## src/rtl/temporal_pkg.sv

```systemverilog
// Shared types and width helpers for the temporal LE comparator array.
package temporal_pkg;

  typedef enum logic [1:0] {
    ARMED   = 2'd0,
    FIRE    = 2'd1,
    BLOCKED = 2'd2,
    DONE    = 2'd3
  } chan_state_t;

  localparam int PULSE_MODE_LEVEL = 0;
  localparam int PULSE_MODE_PULSE = 1;

  function automatic int slot_w(input int gcw);
    return $clog2(gcw);
  endfunction

  function automatic int cnt_w(input int pw);
    return $clog2(pw + 1);
  endfunction

endpackage

```

## src/rtl/temporal_le_array_if.sv

```systemverilog
// Event and timebase bundle for temporal_le_array.
interface temporal_le_array_if
  import temporal_pkg::*;
#(
  parameter int N_CH              = 4,
  parameter int GAMMA_CYCLE_WIDTH = 16
) ();

  localparam int SW = slot_w(GAMMA_CYCLE_WIDTH);

  logic            gamma_sync;
  logic [N_CH-1:0] a;
  logic [N_CH-1:0] b;
  logic [N_CH-1:0] q;
  logic [SW-1:0]   gamma_slot;
  logic            gamma_last;

  modport master (
    output gamma_sync, a, b,
    input  q, gamma_slot, gamma_last
  );

  modport slave (
    input  gamma_sync, a, b,
    output q, gamma_slot, gamma_last
  );

endinterface

```

## src/rtl/temporal_le_chan.sv

```systemverilog
// One race-logic LE channel: edge detect, FSM, pulse counter.
// TEMPORAL_LE_STRICT_LT_EN turns ties into blocks (strict less-than).
module temporal_le_chan
  import temporal_pkg::*;
#(
  parameter int PULSE_WIDTH = 8,
  parameter int PULSE_MODE  = 0
) (
  input  logic clk,
  input  logic rst,
  input  logic i_clear,
  input  logic i_a,
  input  logic i_b,
  output logic o_q
);

  localparam int CW = cnt_w(PULSE_WIDTH);
  localparam logic [CW-1:0] PW_M1 = CW'(PULSE_WIDTH - 1);

  chan_state_t   r_state;
  logic [CW-1:0] r_cnt;
  logic          r_q;
  logic          r_a_prev;
  logic          r_b_prev;
  logic          r_live;
  logic          w_ev_a;
  logic          w_ev_b;
  logic          w_win;

  // r_live masks the first edge after reset so a level held
  // through reset is not mistaken for a fresh event.
  always_ff @(posedge clk or posedge rst) begin
    if (rst) begin
      r_a_prev <= 1'b0;
      r_b_prev <= 1'b0;
      r_live   <= 1'b0;
    end else begin
      r_a_prev <= i_a;
      r_b_prev <= i_b;
      r_live   <= 1'b1;
    end
  end

  assign w_ev_a = r_live & i_a & ~r_a_prev;
  assign w_ev_b = r_live & i_b & ~r_b_prev;

`ifdef TEMPORAL_LE_STRICT_LT_EN
  assign w_win = w_ev_a & ~w_ev_b;
`else
  assign w_win = w_ev_a;
`endif

  always_ff @(posedge clk or posedge rst) begin
    if (rst) begin
      r_state <= ARMED;
      r_cnt   <= '0;
      r_q     <= 1'b0;
    end else if (i_clear) begin
      r_state <= ARMED;
      r_cnt   <= '0;
      r_q     <= 1'b0;
    end else begin
      unique case (r_state)
        ARMED: begin
          if (w_win) begin
            r_state <= FIRE;
            r_q     <= 1'b1;
            r_cnt   <= PW_M1;
          end else if (w_ev_b) begin
            r_state <= BLOCKED;
          end
        end
        FIRE: begin
          if (PULSE_MODE == PULSE_MODE_LEVEL) begin
            r_state <= DONE;
          end else if (r_cnt == '0) begin
            r_q     <= 1'b0;
            r_state <= DONE;
          end else begin
            r_cnt <= r_cnt - 1'b1;
          end
        end
        default: ;
      endcase
    end
  end

  assign o_q = r_q;

endmodule

```

## src/rtl/temporal_le_array.sv

```systemverilog
// N-channel clocked race-logic LE array with gamma timebase.
// TEMPORAL_LE_STRICT_LT_EN selects strict less-than tie handling.
module temporal_le_array
  import temporal_pkg::*;
#(
  parameter int N_CH              = 4,
  parameter int GAMMA_CYCLE_WIDTH = 16,
  parameter int PULSE_WIDTH       = 8,
  parameter int PULSE_MODE        = 0
) (
  input logic                clk,
  input logic                rst,
  temporal_le_array_if.slave bus
);

  localparam int SW = slot_w(GAMMA_CYCLE_WIDTH);
  localparam logic [SW-1:0] LAST = SW'(GAMMA_CYCLE_WIDTH - 1);

  logic [SW-1:0]   r_slot;
  logic            w_last;
  logic            w_clear;
  logic [N_CH-1:0] w_q;

  always_ff @(posedge clk or posedge rst) begin
    if (rst) begin
      r_slot <= '0;
    end else if (bus.gamma_sync || w_last) begin
      r_slot <= '0;
    end else begin
      r_slot <= r_slot + 1'b1;
    end
  end

  assign w_last  = (r_slot == LAST);
  assign w_clear = w_last | bus.gamma_sync;

  for (genvar i = 0; i < N_CH; i++) begin : g_ch
    temporal_le_chan #(
      .PULSE_WIDTH (PULSE_WIDTH),
      .PULSE_MODE  (PULSE_MODE)
    ) u_chan (
      .clk     (clk),
      .rst     (rst),
      .i_clear (w_clear),
      .i_a     (bus.a[i]),
      .i_b     (bus.b[i]),
      .o_q     (w_q[i])
    );
  end

  // Reset slot masks q; state itself clears on the edge ending it.
  assign bus.q          = w_q & ~{N_CH{w_last}};
  assign bus.gamma_slot = r_slot;
  assign bus.gamma_last = w_last;

endmodule
```

## src/flat_wrapper.sv

```systemverilog
// flat-port wrapper written by rule: the top's interface ports become plain ports
module temporal_le_array_flat import temporal_pkg::*;
#(
  parameter int N_CH              = 4,
  parameter int GAMMA_CYCLE_WIDTH = 16,
  parameter int PULSE_WIDTH       = 8,
  parameter int PULSE_MODE        = 0
)
  (clk, rst, bus_gamma_sync, bus_a, bus_b, bus_q, bus_gamma_slot, bus_gamma_last);
  temporal_le_array_if #(.N_CH(N_CH), .GAMMA_CYCLE_WIDTH(GAMMA_CYCLE_WIDTH)) bus_i ();
  input logic clk;
  input logic rst;
  input wire logic [$bits(bus_i.gamma_sync)-1:0] bus_gamma_sync;
  input wire logic [$bits(bus_i.a)-1:0] bus_a;
  input wire logic [$bits(bus_i.b)-1:0] bus_b;
  output wire logic [$bits(bus_i.q)-1:0] bus_q;
  output wire logic [$bits(bus_i.gamma_slot)-1:0] bus_gamma_slot;
  output wire logic [$bits(bus_i.gamma_last)-1:0] bus_gamma_last;
  assign bus_i.gamma_sync = bus_gamma_sync;
  assign bus_i.a = bus_a;
  assign bus_i.b = bus_b;
  assign bus_q = bus_i.q;
  assign bus_gamma_slot = bus_i.gamma_slot;
  assign bus_gamma_last = bus_i.gamma_last;
  temporal_le_array #(.N_CH(N_CH), .GAMMA_CYCLE_WIDTH(GAMMA_CYCLE_WIDTH), .PULSE_WIDTH(PULSE_WIDTH), .PULSE_MODE(PULSE_MODE)) u_core (.clk(clk), .rst(rst), .bus(bus_i));
endmodule
```

## config.mk

```make
export PLATFORM = asap7
export DESIGN_NAME = temporal_le_array_flat
export DESIGN_NICKNAME = d
export VERILOG_FILES = /design/src/rtl/temporal_pkg.sv /design/src/rtl/temporal_le_array_if.sv /design/src/rtl/temporal_le_chan.sv /design/src/rtl/temporal_le_array.sv /design/src/flat_wrapper.sv
export SDC_FILE = /design/constraint.sdc
export NUM_CORES = 1
export LEC_CHECK = 0
export ABC_CLOCK_PERIOD_IN_PS = 362
export BUFFER_PORTS_ARGS = -buffer_cell BUFx2_ASAP7_75t_R
export CORE_MARGIN = 0.5
export CORE_UTILIZATION = 59
export CORNER = BC
export DETAILED_ROUTE_END_ITERATION = 8
export PLACE_DENSITY = 0.82
export SKIP_LAST_GASP = 1
export SLEW_MARGIN = 20
export SYNTH_ARGS = -nofsm -noshare
export SYNTH_HDL_FRONTEND = slang
export SYNTH_SLANG_ARGS = --single-unit
```

## constraint.sdc

```tcl
# times in ps, capacitances in fF
create_clock -name clk -period 362 [get_ports clk]
set_input_delay 36.2 -clock clk [delete_from_list [all_inputs] [get_ports clk]]
set_output_delay 36.2 -clock clk [all_outputs]
set_load 1 [all_outputs]
```

Word level (Yosys, flattened, before mapping)
Index checks and enable logic that the tools add are counted.
- register bits: 25
- input port bits: 11
- logic and storage cells: 109
- $add $sub $neg: 1
- equality and inequality tests: 9
- mux-type cells: 29
- bitwise logic cells: 27
- reduce and logical (&&, ||, !) cells: 25
- operators with widths (cell ; number):
    $mux W2 ; 12
    $and A1 B1 Y1 ; 16
    $pmux W2 S2 ; 4
    $reduce_and A2 Y1 ; 8
    $reduce_bool A2 Y1 ; 8
    $mux W1 ; 12
    $ne A4 B3 Y1 const B ; 3
    $reduce_bool A3 Y1 ; 4
    $eq A2 B1 Y1 const B ; 4
    $logic_not A2 Y1 ; 4
    $not A1 Y1 ; 8
    $add A4 B1 Y4 const B ; 1
    $and A4 B4 Y4 ; 1
    $eq A4 B4 Y1 const B ; 1
    $mux W4 ; 1
    $ne A4 B4 Y1 const B ; 1
    $not A4 Y4 ; 1
    $logic_or A1 B1 Y1 ; 1
    $or A1 B1 Y1 ; 1

Depth between registers and ports, before layout
Gate-level depths: netlist of run 1.
- word-level depth: 6
- depth in mapped cells: 4
- mapped depth without buffers: 3

Modules after synthesis
Synthesis of run 1 repeated with hierarchy kept, for this count alone.
- cells, all modules: 111
- area, all modules: 17.336 um^2
- by module, submodules not included (module ; times used ; cells each ; area each (um^2) ; sequential area each (um^2)):
    temporal_le_chan ; 4 ; 20 ; 3.339 ; 2.274
    temporal_le_array ; 1 ; 31 ; 3.980 ; 1.516

Worst setup path after synthesis of run 1
OpenSTA, ideal clock, no wires.
- kind: reg-to-output
- start point: register u_core.r_slot[0] (netlist: u_core.bus.gamma_slot[0])
- end point: output bus_q[0]
- data arrival time: 104.4 ps
- required time: 325.8 ps
- setup slack: 221.4 ps
- stages on the path, launching flop included: 4
- path buffers: 0
- cells stage by stage: DFFASRHQNx1 > OR3x2 > NOR2x2 > NOR2x1
- longest elaborated chain between the ends: 3
- ends and longest elaborated chain (element ; line ; text):
    start, declared ; temporal_le_array.sv:19 ; logic [SW-1:0] r_slot;
    start signal, assigned ; temporal_le_array.sv:30 ; r_slot <= r_slot + 1'b1;
    $eq A4 B4 Y1 ; temporal_le_array.sv:34 ; assign w_last = (r_slot == LAST);
    named net bus_gamma_last ; flat_wrapper.sv:18 ; output wire logic [$bits(bus_i.gamma_last)-1:0] bus_gamma_last;
    $not A4 Y4 ; temporal_le_array.sv:52 ; assign bus.q = w_q & ~{N_CH{w_last}};
    $and A4 B4 Y4 ; temporal_le_array.sv:52 ;
    end, declared ; flat_wrapper.sv:16 ; output wire logic [$bits(bus_i.q)-1:0] bus_q;
The timed path passes the listed nets, and every way through them passes these cells.

Worst setup path in the final report of run 1
- start point: register u_core.r_slot[0] (netlist: u_core.bus.gamma_slot[0])
- end point: output bus_q[2]
- longest elaborated chain between the ends: 3
- ends and longest elaborated chain (element ; line):
    $eq A4 B4 Y1 ; temporal_le_array.sv:34
    $not A4 Y4 ; temporal_le_array.sv:52
    $and A4 B4 Y4 ; temporal_le_array.sv:52
Every way passes these cells.

==> impl_metrics.tcl, run 1 <==
set metrics [dict create \
    die_h_um 6.08 \
    fin_crit_ps 201 \
    nNetsFinal 155 \
    synthDistinctLibCells 17 \
    cts.sinks 25 \
    finalClockSkew_ps 2.84 \
    area_growth_pct 28.0 \
    maxSlewHeadroom_pct 54.7 \
    grt_pass1_vias 908 \
    holdWs_ps 8.93 \
    worst_slack_ps 161 \
    clockBufferDepth 2 \
    status "finished clean" \
    crit_path_end_kind "output pin" \
    start_util_pct 62.3 \
    p_per_area_nw_per_um2 7990 \
    die_x_um 6.08 \
    rsz0062_at_grt "false" \
    cp_slowest_stage_delay_ps 54 \
    synth_top_area_share_pct 62.3 \
    grt_max_degree 26 \
    cp.required_ps 326 \
    r2r_start "u_core.g_ch[0].u_chan.r_live$_DFF_PP0_" \
    post-place-ws_ps 204 \
    syn_area_per_cell_um2 0.173 \
    ant_nets 0 \
    worst_r2r_endpoint "u_core.g_ch[0].u_chan.o_q$_DFFE_PP0P_" \
    synth-xor-area-share_pct 2.11 \
    cts_max_level 1 \
    hpwl_um 159 \
    critPathLaunchType "register" \
    synth_fa_ha_area_share_pct 0 \
    crit_type "reg -> out" \
    synth-seq-cells 25 \
    place.gp.congestion 0.482 \
    hp-class "in -> reg" \
    hold_violations 0 \
    postCtsSetupRepairBufs 0 \
    crit_start "u_core.bus.gamma_slot[0]$_DFF_PP0_" \
    max_freq_ghz 4.99 \
    finalInstanceArea_um2 19.5 \
    synth_area_um2 15.2 \
    arrival_ps 164 \
    synth_comb_area_leader "simple AND/OR/NAND/NOR gates" \
    yosys.area.top_type "DFFASRHQNx1" \
    total_power_uw 156 \
    grt_first_pass_wirelength_um 369 \
    drive_gt1_share_pct 35.7 \
    yosys_warnings 1 \
    crit_slowest_cell "DFFASRHQNx1" \
    fin_tns_setup_ps 0 \
    cts_made_buffers 3 \
    vias 969 \
    synth-compound-area-share_pct 12.8 \
    drc 0 \
    setup_viol 0 \
    r2r_setup_slack_ps 210 \
    crit_chain "OR3x2 -> NOR2x2 -> NOR2x1 -> BUFx2" \
    finalCritPeriodShare_pct 55.4 \
    syn_inst 88 \
    pin_count 20 \
    track_usage_pct 8.23 \
    clock-root-buffer "BUFx2" \
    layout_common_cells "BUFx2 (31), TIEHIx1 (26), DFFASRHQNx1 (25)" \
    wl_m3_um 105 \
    cts-resized-gates 0 \
    drv_slew 0 \
    crit_end "bus_q[2]" \
    layout_commonest_cell "BUFx2" \
    crit_fanout 5 \
    viasPerCell 5.41 \
    power.leakage_nw 7.84 \
    wl_m2_um 76 \
    synthSimpleGateAreaFrac_pct 17.3 \
    peakVddDrop_v 0.00331 \
    cts_tree "done" \
    clk_latency_ps 36 \
    place_area_um2 18.6 \
    antenna_cells 0 \
    row_count 18 \
    clk_transition_reported_paths_ps 29 \
    post_drt_wl_per_cell_um 1.18 \
    reg2reg_depth 3 \
    die_area_um2 36.9 \
    wl_m4_um 23 \
    core_um2 24.4 \
    numPortBuffers 19 \
    grt.overflow.total 0 \
    cap_violations 0 \
    drt_iter0_drc 3 \
    ys_seq_area_share_pct 62.3 \
    netlist_top_cells_area "DFFASRHQNx1 (62%), OA21x2 (8.7%), NAND2x1 (4.6%)" \
    tightest_slew_ps 145 \
    dr.pass1.iters 2 \
    wl_um 212 \
]
==> cells by family after synthesis <==
family,after synthesis
simple gates,27
flops,25
compound gates,17
buf+inv,16
xor+xnor,2
other cells,1
==> registers in the layout, indices dropped and copies added, names as in the netlist <==
name	flops
u_core.bus.gamma_slot	4
u_core.g_ch.u_chan.r_a_prev	4
u_core.g_ch.u_chan.r_live	1
u_core.g_ch.u_chan.r_state	8
u_core.g_ch.u_chan.r_b_prev	4
u_core.g_ch.u_chan.o_q	4
==> stage by stage <==
step,utilization [%],std cells
finish,79.7,179
global route,79.7,179
CTS,79.7,179
detailed placement,76.2,167
global placement,76.2,167
floorplan,-,113
==> where the power goes <==
| part | internal, mW | switching (mW) |
|---|---|---|
| Clock | 0.0149 | 0.0295 |
| Combinational | 0.0134 | 0.0135 |
| Sequential | 0.0787 | 0.00542 |
==> cells in the mapped netlist, drive strengths merged <==
| library cell | instances |
|---|---|
| AND3 | 1 |
| NAND2 | 8 |
| AO21 | 1 |
| OR3 | 1 |
| AND5 | 4 |
| XOR2 | 1 |
| AOI211 | 3 |
| XNOR2 | 1 |
| TIEHI | 1 |
| OA21 | 13 |
| INV | 15 |
| AND4 | 5 |
| NOR2 | 5 |
| BUF | 1 |
| DFFASRHQN | 25 |
| AND2 | 3 |
==> final cells by class <==
type	instances	area, um2
timing repair buffer	27	1.97
sequential	25	9.48
fill	109	4.94
inverter	15	0.656
tie	26	1.14
clock buffer	4	0.292
tap	36	1.05
multi-input combinational	46	4.88
==> metal layers <==
layer  global-route usage (%)  part of all wire [%]
M7                          0                     0
M6                          0                     0
M5                       3.54                   3.3
M4                       2.01                    11
M3                       16.0                    50
M2                       19.7                    36
==> worst max-delay path, delay by kind of cell, from the launching register on <==
kind / cells / cell delay, ps
DFF: 1 / 54
buffers and inverters: 1 / 15
and+or+nand+nor: 3 / 59
==> how the worst min path moves through the flow <==
stage | endpoint | cells after the start | startpoint
after floorplan | u_core.g_ch[0].u_chan.r_a_prev$_DFF_PP0_ | 0 | bus_a[0]
after global placement | u_core.g_ch[2].u_chan.r_b_prev$_DFF_PP0_ | 1 | bus_b[2]
after global routing | u_core.g_ch[1].u_chan.r_b_prev$_DFF_PP0_ | 2 | bus_b[1]
final | u_core.g_ch[1].u_chan.r_b_prev$_DFF_PP0_ | 2 | bus_b[1]
after detailed placement | u_core.g_ch[2].u_chan.r_b_prev$_DFF_PP0_ | 1 | bus_b[2]
after CTS | u_core.g_ch[0].u_chan.r_b_prev$_DFF_PP0_ | 2 | bus_b[0]
==> repair_timing <==
item / in CTS / in global routing
endpoints found under the setup margin: 0 / 0
hold buffers: 8 / 0
hold endpoints to repair: 8 / 0
No activity file was read; power rests on OpenSTA's default activity.
==> run 2: changes to the inputs <==
--- a/config.mk
+++ b/config.mk
@@ -5,13 +5,14 @@
 export SDC_FILE = /design/constraint.sdc
 export NUM_CORES = 1
 export LEC_CHECK = 0
-export ABC_CLOCK_PERIOD_IN_PS = 362
+export ABC_CLOCK_PERIOD_IN_PS = 180
 export BUFFER_PORTS_ARGS = -buffer_cell BUFx2_ASAP7_75t_R
+export CORE_ASPECT_RATIO = 0.6
 export CORE_MARGIN = 0.5
-export CORE_UTILIZATION = 59
+export CORE_UTILIZATION = 49
 export CORNER = BC
 export DETAILED_ROUTE_END_ITERATION = 8
-export PLACE_DENSITY = 0.82
+export PLACE_DENSITY = 0.73
 export SKIP_LAST_GASP = 1
 export SLEW_MARGIN = 20
 export SYNTH_ARGS = -nofsm -noshare
==> constraint.sdc (replaced) <==
# times in ps, capacitances in fF
create_clock -name clk -period 180 [get_ports clk]
set_input_delay 18 -clock clk [delete_from_list [all_inputs] [get_ports clk]]
set_output_delay 18 -clock clk [all_outputs]
set_load 1 [all_outputs]
==> run 2 against run 1 <==
Against the previous run:
- first-iteration DRC count rose to 5.0 times the previous value
- highest routed layer unchanged
- register-to-register slack got worse by 180 ps
- critical endpoint is now bus_q[0]
- worst hold slack got worse by 6.2 ps
- count of clock-buffer cells in the layout did not move
- largest power group unchanged
==> impl_metrics.tcl, run 2 (synthesized netlist as in run 1, its figures left out) <==
set metrics [dict create \
    nNetsFinal 167 \
    maxSlewHeadroom_pct 53.2 \
    area_growth_pct 33.3 \
    numPortBuffers 19 \
    pin_count 20 \
    drt_iter0_drc 15 \
    crit_path_end_kind "output pin" \
    die_x_um 8.19 \
    final_cells 185 \
    largest_reg_flops 8 \
    row_count 15 \
    cts.sinks 25 \
    place.gp.congestion 0.481 \
    power.leakage_nw 8.69 \
    wl_um 248 \
    arrival_ps 157 \
    cts_made_buffers 3 \
    finalClockSkew_ps 2.63 \
    antenna_cells 0 \
    grt_max_degree 26 \
    core_um2 28.9 \
    layout_common_cells "BUFx2 (36), TIEHIx1 (26), DFFASRHQNx1 (25)" \
    clk_transition_reported_paths_ps 29 \
    hpwl_um 170 \
    final_util_pct 70.2 \
    cap_violations 0 \
    tightest_slew_ps 150 \
    crit_chain "OR3x2 -> NOR2x2 -> NOR2x1 -> BUFx3" \
    viasPerCell 5.58 \
    crit_slowest_cell "DFFASRHQNx1" \
    dp_cells 161 \
    critPathLaunchType "register" \
    crit_type "reg -> out" \
    top_register "u_core.g_ch.u_chan.r_state" \
    drv_slew 0 \
    rsz0062_at_grt "true" \
    post_drt_wl_per_cell_um 1.34 \
    grt_pass1_vias 1004 \
    die_h_um 5.32 \
    hold_violations 0 \
    finalCritPeriodShare_pct 97.2 \
    ant_nets 0 \
    fin_crit_ps 175 \
    grt_first_pass_wirelength_um 421 \
    n_fill_cell 153 \
    peakVddDrop_v 0.00368 \
    critPathBufInv 1 \
    track_usage_pct 7.87 \
    setup_viol 0 \
    multiInputGateArea_um2 4.88 \
    clockBufferDepth 2 \
    r2r_setup_slack_ps 28 \
    final-seq-area_um2 9.48 \
    clock-root-buffer "BUFx2" \
    cts_tree "done" \
    dr.pass1.iters 2 \
    vias 1032 \
    drive_gt1_share_pct 40.6 \
    grt.overflow.total 0 \
    drc 0 \
    hp-class "in -> reg" \
    status "finished clean" \
    cp_slowest_stage_delay_ps 48 \
    cts_max_level 1 \
    die_area_um2 43.5 \
    p_per_area_nw_per_um2 15900 \
    max_freq_ghz 5.72 \
    clk_latency_ps 36 \
    start_util_pct 52.7 \
    layout_commonest_cell "BUFx2" \
    crit_fanout 5 \
    cp_top_family "simple AND/OR/NAND/NOR gates" \
    cp.required_ps 162 \
]
[run 2: changes by cell type in the layout (fill, tap and decap cells not counted)]
cell and change:
BUFx3 +7, BUFx2 +5
[run 2: timing repair]
action	in CTS	in global routing
pin swaps	0	1
gates resized for setup	0	4
gates cloned	0	0
hold endpoints to repair	9	0
setup endpoints to repair	4	4
setup buffers	2	1
hold buffers	17	0
[run 2: final timing paths]
check,startpoint,endpoint,depth (start not counted)
max in group asynchronous,rst,u_core.g_ch[2].u_chan.o_q$_DFFE_PP0P_,2
min in group asynchronous,rst,u_core.g_ch[1].u_chan.r_a_prev$_DFF_PP0_,2
min,bus_b[0],u_core.g_ch[0].u_chan.r_b_prev$_DFF_PP0_,3
max,u_core.bus.gamma_slot[0]$_DFF_PP0_,bus_q[0],4
max reg2reg,u_core.g_ch[0].u_chan.r_live$_DFF_PP0_,u_core.g_ch[2].u_chan.o_q$_DFFE_PP0P_,3
min reg2reg,u_core.g_ch[3].u_chan.o_q$_DFFE_PP0P_,u_core.g_ch[3].u_chan.o_q$_DFFE_PP0P_,2
[run 2: stage by stage]
stage	setup TNS, ps	hold slack [ps]	setup WS, ps	total power, mW	cell area (um2)
after global placement	0	20.3	36.0	0.223	18.4
after detailed placement	0	20.4	32.9	0.224	18.4
after global routing	-2.79	1.54	-1.08	0.332	20.3
after CTS	0	2.63	3.03	0.321	20.1
after floorplan	0	8.03	42.1	0.210	16.3
final	0	2.73	5.09	0.322	20.3
[run 2: layout make-up]
type | count | area share (%)
Tie cell | 26 | 5.61
Clock buffer | 4 | 1.44
Inverter | 15 | 3.24
Sequential cell | 25 | 46.8
Timing Repair Buffer | 39 | 14.5
Tap cell | 30 | 4.32
Multi-Input combinational cell | 46 | 24.1
[run 2: where the power goes]
part | internal (mW) | leakage (nW) | switching (mW)
registers | 0.158 | 2.75 | 0.0100
logic | 0.0328 | 5.77 | 0.0298
clock network | 0.0299 | 0.174 | 0.0612
total | 0.221 | 8.69 | 0.101
[run 2: worst reg2reg max path: cells and delay by family (launching register included)]
kind	cells	stage delay, ps
compound gates	1	16
flops	1	58
simple gates	1	34
buf+inv	1	31
[run 2: per-layer routing]
metal | global-route usage, % | routed length, um
M3 | 16.0 | 126
M7 | 0 | 0
M2 | 17.7 | 91
M6 | 0 | 0
M5 | 1.68 | 4
M4 | 3.42 | 25
==> run 3: changes to the inputs <==
--- a/config.mk
+++ b/config.mk
@@ -5,14 +5,15 @@
 export SDC_FILE = /design/constraint.sdc
 export NUM_CORES = 1
 export LEC_CHECK = 0
+export ABC_AREA = 1
 export ABC_CLOCK_PERIOD_IN_PS = 180
 export BUFFER_PORTS_ARGS = -buffer_cell BUFx2_ASAP7_75t_R
 export CORE_ASPECT_RATIO = 0.6
 export CORE_MARGIN = 0.5
-export CORE_UTILIZATION = 49
+export CORE_UTILIZATION = 51
 export CORNER = BC
 export DETAILED_ROUTE_END_ITERATION = 8
-export PLACE_DENSITY = 0.73
+export PLACE_DENSITY = 0.75
 export SKIP_LAST_GASP = 1
 export SLEW_MARGIN = 20
 export SYNTH_ARGS = -nofsm -noshare
==> run 3 against run 2 <==
Against the previous run:
- non-clock buffer count rose by 6
- via count rose by 7.7%
- synthesized area rose by 18%
- combinational power rose by 47%
- worst hold slack got worse by 0.66 ps
- highest routed layer unchanged
- critical endpoint is now bus_q[1]
- largest cell class unchanged
- fmax fell by 1.7%
- cell area rose by 16%
- utilization rose by 1.8 points
- synthesized cell count rose by 30%
- die area rose by 11%
==> impl_metrics.tcl, run 3 <==
set metrics [dict create \
    n_fill_cell 179 \
    drc 0 \
    synth_common_cells "DFFASRHQNx1 (25), INVx1 (21), NOR2x1 (18)" \
    ys_seq_area_share_pct 53.0 \
    cts_max_level 1 \
    place.gp.congestion 0.490 \
    row_count 16 \
    numPortBuffers 19 \
    total_power_uw 385 \
    crit_type "reg -> out" \
    viasPerCell 5.10 \
    synth.most_common_cell "DFFASRHQNx1" \
    rsz0062_at_grt "true" \
    async_reset_ff_share_pct 100 \
    status "finished clean" \
    synth_ff_type "DFFASRHQNx1" \
    cts_made_buffers 3 \
    finalClockSkew_ps 3.22 \
    nNetsFinal 198 \
    die_area_um2 48.3 \
    largest_reg_flops 8 \
    synthDistinctLibCells 18 \
    crit_path_end_kind "output pin" \
    max_freq_ghz 5.62 \
    hold_violations 0 \
    clk_transition_reported_paths_ps 31 \
    core_um2 32.7 \
    grt_max_degree 26 \
    track_usage_pct 7.55 \
    post-place-ws_ps 33.3 \
    drive_gt1_share_pct 37.6 \
    multiInputGateArea_um2 7.01 \
    wl_m3_um 141 \
    dr.pass1.iters 3 \
    peakVddDrop_v 0.00514 \
    fin_crit_ps 178 \
    syn_inst 114 \
    grt_pass1_vias 1058 \
    synth_area_um2 17.9 \
    drv_slew 0 \
    hpwl_um 189 \
    clk_latency_ps 37 \
    wl_m2_um 91 \
    wl_um 261 \
    grt.overflow.total 0 \
    fin_tns_setup_ps 0 \
    layout_commonest_cell "BUFx2" \
    maxSlewHeadroom_pct 82.6 \
    drt_iter0_drc 16 \
    synth-seq-cells 25 \
    crit_fanout 5 \
    start_util_pct 54.7 \
    vias 1111 \
    cp.required_ps 162 \
    clockBufferDepth 2 \
    wl_m4_um 21 \
    yosys.area.top_type "DFFASRHQNx1" \
    tightest_slew_ps 55.6 \
    finalCritPeriodShare_pct 98.9 \
    pin_count 20 \
    yosys_warnings 1 \
    p_per_area_nw_per_um2 16400 \
    power.leakage_nw 10.6 \
    syn_area_per_cell_um2 0.157 \
    clock-root-buffer "BUFx2" \
    grt_first_pass_wirelength_um 446 \
    layout_common_cells "BUFx2 (37), TIEHIx1 (26), DFFASRHQNx1 (25)" \
    final-seq-area_um2 9.48 \
    critPathLaunchType "register" \
    hp-class "in -> reg" \
    ant_nets 0 \
    synth_top_area_share_pct 53.0 \
    cts_tree "done" \
    die_x_um 8.64 \
    cts.sinks 25 \
    area_growth_pct 31.5 \
    arrival_ps 160 \
    post_drt_wl_per_cell_um 1.20 \
    cap_violations 0 \
    die_h_um 5.59 \
    netlist_top_cells_area "DFFASRHQNx1 (53%), NOR2x2 (9.0%), NOR2x1 (8.8%)" \
    setup_viol 0 \
    worst_slack_ps 2.02 \
    antenna_cells 0 \
    top_register "u_core.g_ch.u_chan.r_state" \
]
-- run 3: changes by cell type after synthesis, moves of 2 or more --
cell / previous run / this run
AND2x2: 3 / 5
AND4x1: 5 / 0
AND5x1: 4 / 0
AOI211x1: 3 / 0
AOI21x1: 0 / 12
INVx1: 15 / 21
NAND3x1: 0 / 4
NOR2x1: 4 / 18
NOR2x2: 1 / 11
OA21x2: 13 / 0
-- run 3: cell type report --
class | instances | area share, %
Clock buffer | 4 | 1.92
Inverter | 23 | 4.47
Multi-Input combinational cell | 63 | 29.8
Sequential cell | 25 | 40.3
Tap cell | 32 | 3.97
Tie cell | 26 | 4.84
Timing Repair Buffer | 45 | 14.6
-- run 3: timing repair --
| action | 4_1_cts | 5_1_grt |
|---|---|---|
| pin swaps | 0 | 1 |
| endpoints found under the hold margin | 34 | 0 |
| setup endpoints to repair | 5 | 4 |
| setup buffers | 2 | 1 |
| hold buffers | 19 | 0 |
| gates resized for setup | 1 | 4 |
-- run 3: metal layers --
metal	share of wire [%]	GRT usage (%)
M2	35	15.6
M6	0	0
M5	2.3	1.60
M7	0	0
M3	54	16.7
M4	8.0	2.96
-- run 3: logic make-up (layout without fill, tap and decap cells) --
group / Yosys count / count (layout) / share of synthesized area, %
AO/OA/AOI/OAI: 14 / 14 / 8.97
XOR/XNOR: 1 / 1 / 0.897
buffers and inverters: 25 / 72 / 7.83
AND/OR/NAND/NOR: 48 / 48 / 29.0
other: 1 / 26 / 0.245
flip-flops: 25 / 25 / 53.0
-- run 3: through the flow --
stage               hold slack (ps)  cells  utilization, %  area [um2]
global placement               20.1    192            65.2        21.3
CTS                            1.13    217            71.5        23.4
global route                  0.889    218            72.0        23.5
floorplan                      8.03    139               -        19.0
finish                         2.07    218            72.0        23.5
detailed placement             20.4    192            65.2        21.3
-- run 3: worst paths after layout --
| path | startpoint | endpoint | slack (ps) | cells after the start |
|---|---|---|---|---|
| max | u_core.bus.gamma_slot[1]$_DFF_PP0_ | bus_q[1] | 2 | 5 |
| min | bus_b[3] | u_core.g_ch[3].u_chan.r_b_prev$_DFF_PP0_ | 2 | 3 |
| max reg2reg | u_core.bus.gamma_slot[1]$_DFF_PP0_ | u_core.g_ch[3].u_chan.r_state[1]$_DFFE_PP0P_ | 23 | 6 |
| min reg2reg | u_core.g_ch[3].u_chan.r_state[0]$_DFFE_PP0P_ | u_core.g_ch[3].u_chan.r_state[0]$_DFFE_PP0P_ | 50 | 3 |
| max in group asynchronous | rst | u_core.g_ch[3].u_chan.o_q$_DFFE_PP0P_ | 153 | 4 |
| min in group asynchronous | rst | u_core.bus.gamma_slot[3]$_DFF_PP0_ | 9 | 4 |
-- run 3: power by group --
group          internal, mW  switching (mW)
registers             0.158         0.00939
clock network        0.0607          0.0642
logic                0.0402          0.0519
total                 0.259           0.125
-- run 3: worst max-delay path, cell delays in order (launching register included) --
cell and delay, ps:
DFFASRHQNx1 53, NOR2x2 14, NAND2x2 15, NOR2x2 16, NOR2x1 11, BUFx3 14
